<file path="src/rtl/axi_slave_wr_ctrl.sv">
// AXI4 slave write-channel controller: one burst at a time (AW -> W beats -> B),
// generating FIXED/INCR/WRAP beat addresses for a byte-strobed synchronous memory port.
module axi_slave_wr_ctrl #(
  parameter int ADDR_WIDTH = 32,
  parameter int DATA_WIDTH = 32,
  parameter int ID_WIDTH   = 8
) (
  input  logic                    clk,
  input  logic                    reset,
  input  logic [ID_WIDTH-1:0]     AWID,
  input  logic [ADDR_WIDTH-1:0]   AWADDR,
  input  logic [7:0]              AWLEN,
  input  logic [2:0]              AWSIZE,
  input  logic [1:0]              AWBURST,
  input  logic                    AWVALID,
  output logic                    AWREADY,
  input  logic [DATA_WIDTH-1:0]   WDATA,
  input  logic [DATA_WIDTH/8-1:0] WSTRB,
  input  logic                    WLAST,
  input  logic                    WVALID,
  output logic                    WREADY,
  output logic [ID_WIDTH-1:0]     BID,
  output logic [1:0]              BRESP,
  output logic                    BVALID,
  input  logic                    BREADY,
  output logic                    mem_we,
  output logic [ADDR_WIDTH-1:0]   mem_addr,
  output logic [DATA_WIDTH-1:0]   mem_wdata,
  output logic [DATA_WIDTH/8-1:0] mem_wstrb,
  output logic [1:0]              dbg_state
);

  localparam int STRB_W   = DATA_WIDTH / 8;
  localparam int MAX_SIZE = $clog2(STRB_W);

  // Handshake rule on every channel: a transfer happens on a rising edge where
  // both VALID and READY are high; READY/VALID outputs are registered.
  typedef enum logic [1:0] {
    IDLE = 2'd0,
    DATA = 2'd1,
    RESP = 2'd2
  } state_t;

  state_t state, state_next;

  logic [ADDR_WIDTH-1:0] cur_addr, wrap_lo, wrap_hi;
  logic [7:0]            len;
  logic [2:0]            size;
  logic [1:0]            burst;
  logic [7:0]            beat_cnt;
  logic                  err;
  logic                  wlast_err;

  logic                  aw_hs, w_hs, b_hs, last_beat, wlast_bad;
  logic [ADDR_WIDTH-1:0] aw_bytes, aw_container, aw_lower;
  logic                  aw_err;
  logic [ADDR_WIDTH-1:0] bytes, incr_addr, next_addr;

  assign aw_hs     = AWVALID && AWREADY;
  assign w_hs      = WVALID && WREADY;
  assign b_hs      = BVALID && BREADY;
  assign last_beat = (beat_cnt == len);
  assign wlast_bad = (WLAST != last_beat);
  assign dbg_state = state;

  // Wrap window is computed once at AW time so the per-beat path is a compare.
  assign aw_bytes     = ADDR_WIDTH'(1) << AWSIZE;
  assign aw_container = (ADDR_WIDTH'(AWLEN) + ADDR_WIDTH'(1)) << AWSIZE;
  assign aw_lower     = AWADDR & ~(aw_container - ADDR_WIDTH'(1));

  assign aw_err = (AWBURST == 2'b11) ||
                  (AWSIZE > 3'(MAX_SIZE)) ||
                  ((AWBURST == 2'b10) && !(AWLEN inside {8'd1, 8'd3, 8'd7, 8'd15})) ||
                  ((AWBURST == 2'b10) && ((AWADDR & (aw_bytes - ADDR_WIDTH'(1))) != '0));

  // Aligning before adding makes an unaligned first INCR beat land on the next boundary.
  assign bytes     = ADDR_WIDTH'(1) << size;
  assign incr_addr = (cur_addr & ~(bytes - ADDR_WIDTH'(1))) + bytes;

  always_comb begin
    next_addr = incr_addr;
    case (burst)
      2'b00:   next_addr = cur_addr;
      2'b10:   next_addr = (incr_addr == wrap_hi) ? wrap_lo : incr_addr;
      default: next_addr = incr_addr;
    endcase
  end

  always_comb begin
    state_next = state;
    case (state)
      IDLE:    if (aw_hs) state_next = DATA;
      DATA:    if (w_hs && last_beat) state_next = RESP;
      RESP:    if (b_hs) state_next = IDLE;
      default: state_next = IDLE;
    endcase
  end

  always_ff @(posedge clk) begin
    if (reset) begin
      state     <= IDLE;
      AWREADY   <= 1'b0;
      WREADY    <= 1'b0;
      BVALID    <= 1'b0;
      BRESP     <= 2'b00;
      BID       <= '0;
      mem_we    <= 1'b0;
      mem_addr  <= '0;
      mem_wdata <= '0;
      mem_wstrb <= '0;
      cur_addr  <= '0;
      wrap_lo   <= '0;
      wrap_hi   <= '0;
      len       <= '0;
      size      <= '0;
      burst     <= '0;
      beat_cnt  <= '0;
      err       <= 1'b0;
      wlast_err <= 1'b0;
    end else begin
      state   <= state_next;
      AWREADY <= (state_next == IDLE);
      WREADY  <= (state_next == DATA);
      BVALID  <= (state_next == RESP);
      mem_we  <= 1'b0;

      if (aw_hs) begin
        BID       <= AWID;
        cur_addr  <= AWADDR;
        wrap_lo   <= aw_lower;
        wrap_hi   <= aw_lower + aw_container;
        len       <= AWLEN;
        size      <= AWSIZE;
        burst     <= AWBURST;
        beat_cnt  <= '0;
        err       <= aw_err;
        wlast_err <= 1'b0;
      end

      if (w_hs) begin
        mem_we    <= !err;
        mem_addr  <= cur_addr;
        mem_wdata <= WDATA;
        mem_wstrb <= WSTRB;
        cur_addr  <= next_addr;
        beat_cnt  <= beat_cnt + 8'd1;
        wlast_err <= wlast_err || wlast_bad;
        if (last_beat) BRESP <= (err || wlast_err || wlast_bad) ? 2'b10 : 2'b00;
      end
    end
  end

endmodule

</file>
<file path="config.mk">
export PLATFORM = asap7
export DESIGN_NAME = axi_slave_wr_ctrl
export DESIGN_NICKNAME = d
export VERILOG_FILES = /design/src/rtl/axi_slave_wr_ctrl.sv
export SDC_FILE = /design/constraint.sdc
export NUM_CORES = 1
export LEC_CHECK = 0
export ABC_AREA = 1
export BUFFER_PORTS_ARGS = -buffer_cell BUFx2_ASAP7_75t_R
export CAP_MARGIN = 0
export CELL_PAD_IN_SITES_DETAIL_PLACEMENT = 1
export CELL_PAD_IN_SITES_GLOBAL_PLACEMENT = 2
export CORE_MARGIN = 1.5
export CORE_UTILIZATION = 41
export CORNER = BC
export DETAILED_ROUTE_END_ITERATION = 12
export GPL_ROUTABILITY_DRIVEN = 0
export PLACE_DENSITY = 0.86
export RECOVER_POWER = 100
export SETUP_SLACK_MARGIN = 2.0
export SLEW_MARGIN = 20
export SYNTH_ARGS = -nofsm -noshare
export SYNTH_HDL_FRONTEND = slang
export SYNTH_SLANG_ARGS = --single-unit
</file>
<file path="constraint.sdc">
# times in ps, capacitances in fF
create_clock -name clk -period 760 [get_ports clk]
set_input_delay 152 -clock clk [delete_from_list [all_inputs] [get_ports clk]]
set_output_delay 152 -clock clk [all_outputs]
set_load 1 [all_outputs]
</file>
==> results of run 1 <==
-- per-layer routing --
| metal | wire [um] | track usage (%) |
|---|---|---|
| M3 | 2336 | 17.26 |
| M6 | 0 | 0 |
| M2 | 2417 | 24.47 |
| M4 | 368 | 2.723 |
| M5 | 147 | 2.423 |
| M7 | 0 | 0 |
-- cell type report --
class | count | area share, %
tie cells | 1 | 0.01882
clock inverters | 13 | 1.392
clock buffers | 19 | 2.571
flip-flops and latches | 200 | 25.09
inverters | 295 | 5.613
multi-input cells | 1245 | 57.45
well taps | 166 | 2.082
repair buffers | 184 | 5.783
-- sequential cells by signal (all words and copies together) (netlist names), 8 cells and up --
signal	cells
wrap_lo	32
wrap_hi	32
cur_addr	32
mem_wdata	32
BID	8
mem_addr	32
beat_cnt	8
len	8
-- power by group through the flow --
stage,combinational (mW),clock (mW),sequential [mW]
6_report,0.366,0.446,0.476
5_1_grt,0.385,0.464,0.477
3_5_place_dp,0.362,0,0.488
4_1_cts,0.364,0.450,0.476
2_1_floorplan,0.310,0,0.481
3_3_place_gp,0.359,0,0.488
-- logic make-up (layout without fill, tap and decap cells) --
group / after synthesis / after routing / share of synthesized area [%]
AO/OA/AOI/OAI: 628 / 628 / 32.29
AND/OR/NAND/NOR: 549 / 549 / 25.49
buffers and inverters: 387 / 511 / 9.643
flip-flops: 200 / 200 / 27.40
XOR/XNOR: 67 / 67 / 5.068
adder cells (fa/ha/maj): 1 / 1 / 0.09588
other: 1 / 1 / 0.02055
-- layout by cell type, fill, tap and decap left out, types with 3 or more instances in the layout --
cell type / Yosys / routed
NAND2x2: 12 / 9
AND2x2: 36 / 36
DFFHQNx1: 200 / 200
AOI22x1: 3 / 3
AOI211x1: 14 / 14
BUFx2: 79 / 182
NOR2x2: 10 / 10
OAI21x1: 91 / 91
INVx1: 283 / 286
AND5x1: 6 / 6
AO21x1: 90 / 90
NOR3x1: 14 / 15
OR2x2: 6 / 6
CKINVDCx8: 0 / 3
XNOR2x2: 9 / 9
NAND2x1: 211 / 214
INVx2: 10 / 8
NAND3x1: 36 / 37
OA211x2: 25 / 25
NOR2x1: 126 / 126
CKINVDCx6p67: 0 / 3
BUFx16f: 0 / 16
OR3x1: 4 / 4
OR5x1: 3 / 3
AND3x1: 68 / 68
OR4x1: 7 / 7
AOI21x1: 196 / 196
OA21x2: 204 / 204
XOR2x2: 55 / 55
AND4x1: 5 / 5
-- worst min-delay path by stage --
| stage | end | cells past startpoint | slack (ps) |
|---|---|---|---|
| 6_report | mem_addr[31] | 1 | 36 |
| 5_1_grt | mem_addr[31] | 1 | 38 |
| 4_1_cts | mem_addr[31] | 1 | 36 |
| 3_5_place_dp | mem_addr[31] | 1 | 36 |
| 3_3_place_gp | mem_addr[31] | 1 | 36 |
| 2_1_floorplan | mem_addr[31] | 1 | 35 |
-- stage by stage --
stage | cell area (sq um) | power, mW | instances
6_report | 232.5 | 1.288 | 2123
5_1_grt | 232.5 | 1.326 | 2123
4_1_cts | 233.3 | 1.290 | 2123
3_5_place_dp | 224.1 | 0.8509 | 2091
3_3_place_gp | 224.1 | 0.8474 | 2091
2_1_floorplan | 212.9 | 0.7905 | 1833
-- Yosys cell counts (all sizes together), types with 38 or more instances --
| library cell | number |
|---|---|
| INV | 295 |
| XOR2 | 57 |
| NAND2 | 223 |
| NAND3 | 38 |
| OAI21 | 91 |
| BUF | 92 |
| OA21 | 204 |
| DFFHQN | 200 |
| AND3 | 68 |
| AOI21 | 196 |
| AO21 | 90 |
| NOR2 | 136 |
-- worst max-delay path: stages (launching register included) --
cell      delay [ps]
DFFHQNx1          78
INVx1             63
NOR2x1            27
NAND2x1           19
INVx1             12
NOR2x1            23
NAND2x1           16
NOR2x1            15
NAND3x1           32
AOI21x1           34
NAND2x1           34
INVx1             17
NAND2x1           20
NAND3x1           11
NAND2x1           16
INVx1              9
NAND2x1           12
NOR2x1             9
NAND2x1           11
NOR3x1           105
AOI21x1           31
NAND2x1           13
AOI21x1           10
==> impl_metrics.json, run 1 <==
{
  "p_seq_share_pct": 37.0,
  "hold_buffers": 0,
  "drt_iter0_markers": 249,
  "ys_warn_count": 1,
  "clkTransAtPathRegs_ps": 13,
  "min_period_ps": 654.8,
  "end_kind": "flop",
  "slew_headroom_pct": -67.13,
  "gr-total-overflow": 0,
  "cts_buffer_depth": 2,
  "syn_avg_cell_area_sq_um": 0.1161,
  "antennaDiodeCount": 0,
  "yosys_register_bits": 200,
  "clkLatencyLatePin_ps": 64,
  "dp_hpwl_um": 4028,
  "initial_utilization_pct": 41.79,
  "reg2reg_to": "cur_addr[2]",
  "critPathMaxFanout": 32,
  "drt-vias-per-instance": 7.368,
  "die_width_um": 25.79,
  "synth_cell_type_count": 41,
  "holdWs_ps": 36.24,
  "place_ws_ps": 175.8,
  "grt_pass1_wl_um": 8151,
  "final_util_pct": 45.63,
  "tightest_slew_ps": 534.8,
  "wire_per_inst_um": 2.482,
  "status": "finished, violations left",
  "start_kind": "flop",
  "final_layout_size_suffix_gt1_share_pct": 29.74,
  "setup_viol": 0,
  "synth-async-reset-ratio_pct": 0,
  "p_leak_nw": 147.3,
  "swShare_pct": 33.82,
  "max_clock_freq_mhz": 1527,
  "finalClockSkew_ps": 6.725,
  "fin_crit_sh_pct": 86.16,
  "cts_tree": "built",
  "synthFlopType": "DFFHQNx1",
  "rsz0062_at_grt": "false",
  "fillCellCount": 3432,
  "worstRegToRegCells": 22,
  "cp.arrival_ps": 704,
  "max-cap-violations": 1,
  "hold_violations": 0,
  "ff_latch_area_sq_um": 58.32,
  "fin_ws_ps": 105.2,
  "p_clk_share_pct": 34.6,
  "crit_start": "size[2]",
  "min_from": "mem_addr[31]",
  "synth_largest_area_cell": "DFFHQNx1",
  "hp-class": "reg2reg",
  "failed_checks": "capacitance limit, slew limit",
  "seq_area_frac_synth_pct": 27.40,
  "synth_cells": 1833,
  "synth_area_sq_um": 212.9,
  "rows": 83,
  "p_int_uw": 852.3,
  "dr.pass1.iters": 4,
  "post-cts-setup-buffers": 0,
  "wl_um": 5270,
  "area_delta_synth_final_pct": 9.198,
  "ant_nets": 0,
  "ios": 179,
  "via_count": 15642,
  "fin_nets": 2040,
  "power.density_nw_per_um2": 5540,
  "grt_pass1_vias": 14876,
  "drc": 0,
  "grt_max_degree": 74,
  "dieArea_sq_um": 664.9,
  "synth.top_cell.area_share_pct": 27.40,
  "synth_area_leaders": "DFFHQNx1, AOI21x1, OA21x2",
  "cts-htree-levels": 4,
  "post_cts_resized": 0,
  "fp.coreArea_sq_um": 509.5,
  "tns_ps": 0,
  "slew_viol_final": 63,
  "worstReg2RegStart": "size[2]",
  "cts-root-buf": "BUFx8",
  "irDropWorstVdd_uv": 2326,
  "cts_sinks": 200,
  "critPathRequiredTime_ps": 809,
  "portBuffers": 177,
  "critPathCapture": "cur_addr[2]",
  "multi_input_area_sq_um": 133.6,
  "p_sw_uw": 435.5,
  "syn-num-nets": 1929,
  "globalRouteTotalUtil_pct": 9.569,
  "regToRegSetupSlack_ps": 105,
  "cts_buffers": 17,
  "dieHeight_um": 25.79,
  "worstSetupPathType": "reg2reg",
  "power_frac_comb_pct": 28.4
}
Note: power is estimated with default switching activity, not from simulation.
==> run 2, diff against run 1 <==
--- a/config.mk
+++ b/config.mk
@@ -10,12 +10,13 @@
 export CAP_MARGIN = 0
 export CELL_PAD_IN_SITES_DETAIL_PLACEMENT = 1
 export CELL_PAD_IN_SITES_GLOBAL_PLACEMENT = 2
+export CORE_ASPECT_RATIO = 1.4
 export CORE_MARGIN = 1.5
 export CORE_UTILIZATION = 41
 export CORNER = BC
 export DETAILED_ROUTE_END_ITERATION = 12
 export GPL_ROUTABILITY_DRIVEN = 0
-export PLACE_DENSITY = 0.86
+export PLACE_DENSITY = 0.87
 export RECOVER_POWER = 100
 export SETUP_SLACK_MARGIN = 2.0
 export SLEW_MARGIN = 20
==> run 2 against run 1 <==
  * Sequential share of layout area about the same
  * Global-route usage shrank 0.33 points
  * Setup slack improved by 12 ps
  * Largest cell class unchanged
  * Final cell count increased by 1.6%
  * The run still ends with capacitance limit, slew limit unresolved
  * Clock power about the same
  * Via count fell by 0.61%
  * Fmax is 1.9% higher
==> impl_metrics.json, run 2 (synthesized netlist as in run 1, its figures left out) <==
{
  "cp.arrival_ps": 690,
  "dpl_cell_area_sq_um": 225.1,
  "start_kind": "flop",
  "cts_sinks": 200,
  "p_seq_share_pct": 37.0,
  "tns_ps": 0,
  "p_int_uw": 875.3,
  "critPathRequiredTime_ps": 808,
  "antennaDiodeCount": 0,
  "rsz0062_at_grt": "false",
  "final_layout_size_suffix_gt1_share_pct": 29.76,
  "holdWs_ps": 36.47,
  "post-cts-setup-buffers": 0,
  "min_from": "mem_addr[9]",
  "hold_buffers": 0,
  "power_frac_comb_pct": 28.2,
  "max-cap-violations": 1,
  "clkLatencyLatePin_ps": 64,
  "p_leak_nw": 147.7,
  "drt_iter0_markers": 197,
  "grt_pass1_wl_um": 8010,
  "worstReg2RegStart": "size[2]",
  "area_delta_synth_final_pct": 9.335,
  "slew_headroom_pct": -46.04,
  "post_cts_resized": 0,
  "hold_end": "mem_addr[9]",
  "p_clk_share_pct": 34.8,
  "p_sw_uw": 409.4,
  "fin_nets": 2042,
  "status": "finished, violations left",
  "final_common_cell": "INVx1",
  "dieHeight_um": 29.96,
  "wire_per_inst_um": 2.367,
  "cts_buffer_depth": 2,
  "irDropWorstVdd_uv": 2540,
  "drc": 0,
  "final_util_pct": 45.30,
  "reg2reg_to": "cur_addr[9]",
  "wl_um": 5106,
  "gr-total-overflow": 0,
  "power.density_nw_per_um2": 5520,
  "die_width_um": 22.26,
  "clkTransAtPathRegs_ps": 12,
  "fin_crit_sh_pct": 84.58,
  "initial_utilization_pct": 41.43,
  "dieArea_sq_um": 666.9,
  "portBuffers": 177,
  "cts_buffers": 17,
  "max_clock_freq_mhz": 1556,
  "hp-class": "reg2reg",
  "worstRegToRegCells": 20,
  "cts-root-buf": "BUFx8",
  "swShare_pct": 31.86,
  "via_count": 15547,
  "drt-vias-per-instance": 7.208,
  "drt-m2-wl_um": 2249,
  "slew_viol_final": 61,
  "min_period_ps": 642.8,
  "cts_tree": "built",
  "cts-htree-levels": 4,
  "dr_wl_m4_um": 322,
  "stdcell_area_sq_um": 232.8,
  "failed_checks": "capacitance limit, slew limit",
  "globalRouteTotalUtil_pct": 9.238,
  "final_cell_mix": "INVx1, NAND2x1, OA21x2",
  "critPathMaxFanout": 32,
  "rows": 99,
  "grt_max_degree": 86,
  "hold_depth": 1,
  "setup_viol": 0,
  "worstSetupPathType": "reg2reg",
  "finalClockSkew_ps": 7.315,
  "hold_violations": 0,
  "dp_hpwl_um": 3992,
  "regToRegSetupSlack_ps": 117,
  "m3_length_um": 2442,
  "tightest_slew_ps": 467.3,
  "grt_pass1_vias": 14839,
  "fp.coreArea_sq_um": 513.9,
  "ant_nets": 0,
  "ios": 179,
  "dr.pass1.iters": 4,
  "fillCellCount": 3519,
  "end_kind": "flop"
}
[run 2: per-stage QoR]
stage          instances  setup slack (ps)  total power, mW
2_1_floorplan       1833             239.9           0.7905
3_3_place_gp        2125             180.6           0.8450
3_5_place_dp        2125             173.9           0.8489
4_1_cts             2157             174.3            1.291
5_1_grt             2157             91.55            1.320
6_report            2157             117.2            1.285
[run 2: power by group through the flow]
stage               Clock, mW  Combinational, mW  Sequential (mW)
finish                  0.447              0.362            0.476
global route            0.462              0.381            0.477
CTS                     0.452              0.362            0.476
detailed placement          0              0.361            0.488
global placement            0              0.357            0.488
floorplan                   0              0.310            0.481
[run 2: final cells by class]
type	instances	area, sq um	share of cell area, %
multi-input combinational	1245	133.6	57.38
clock buffer	24	6.998	3.007
timing repair buffer	186	13.60	5.844
sequential	200	58.32	25.06
tie	1	0.04374	0.01879
clock inverter	8	1.429	0.6139
inverter	295	13.03	5.600
tap	198	5.774	2.481
[run 2: critical path, cell delays in order, from the launching register on]
cell,delay [ps]
DFFHQNx1,77
INVx1,61
NOR2x1,26
NAND2x1,18
INVx1,12
NOR2x1,22
NAND2x1,16
NOR2x1,15
NAND3x1,32
AOI21x1,38
NAND2x1,24
XOR2x2,31
XOR2x2,25
NOR2x1,12
NAND2x1,12
NOR2x1,10
NAND2x1,13
NOR3x1,105
AOI21x1,31
NAND2x1,12
AOI21x1,10
[run 2: how the worst max path moves through the flow]
| stage | startpoint | endpoint | slack (ps) | depth (start not counted) |
|---|---|---|---|---|
| 5_1_grt | size[2] | cur_addr[2] | 92 | 20 |
| 3_3_place_gp | AWSIZE[0] | wrap_hi[24] | 181 | 22 |
| 4_1_cts | size[2] | cur_addr[6] | 174 | 20 |
| 2_1_floorplan | AWLEN[0] | wrap_hi[24] | 240 | 22 |
| 6_report | size[2] | cur_addr[9] | 117 | 20 |
| 3_5_place_dp | size[2] | cur_addr[2] | 174 | 20 |
[run 2: layer usage]
layer | part of all wire, % | GRT usage, %
M4 | 6.3 | 2.077
M6 | 0 | 0
M3 | 48 | 18.36
M2 | 44 | 22.56
M7 | 0 | 0
M5 | 1.8 | 1.829
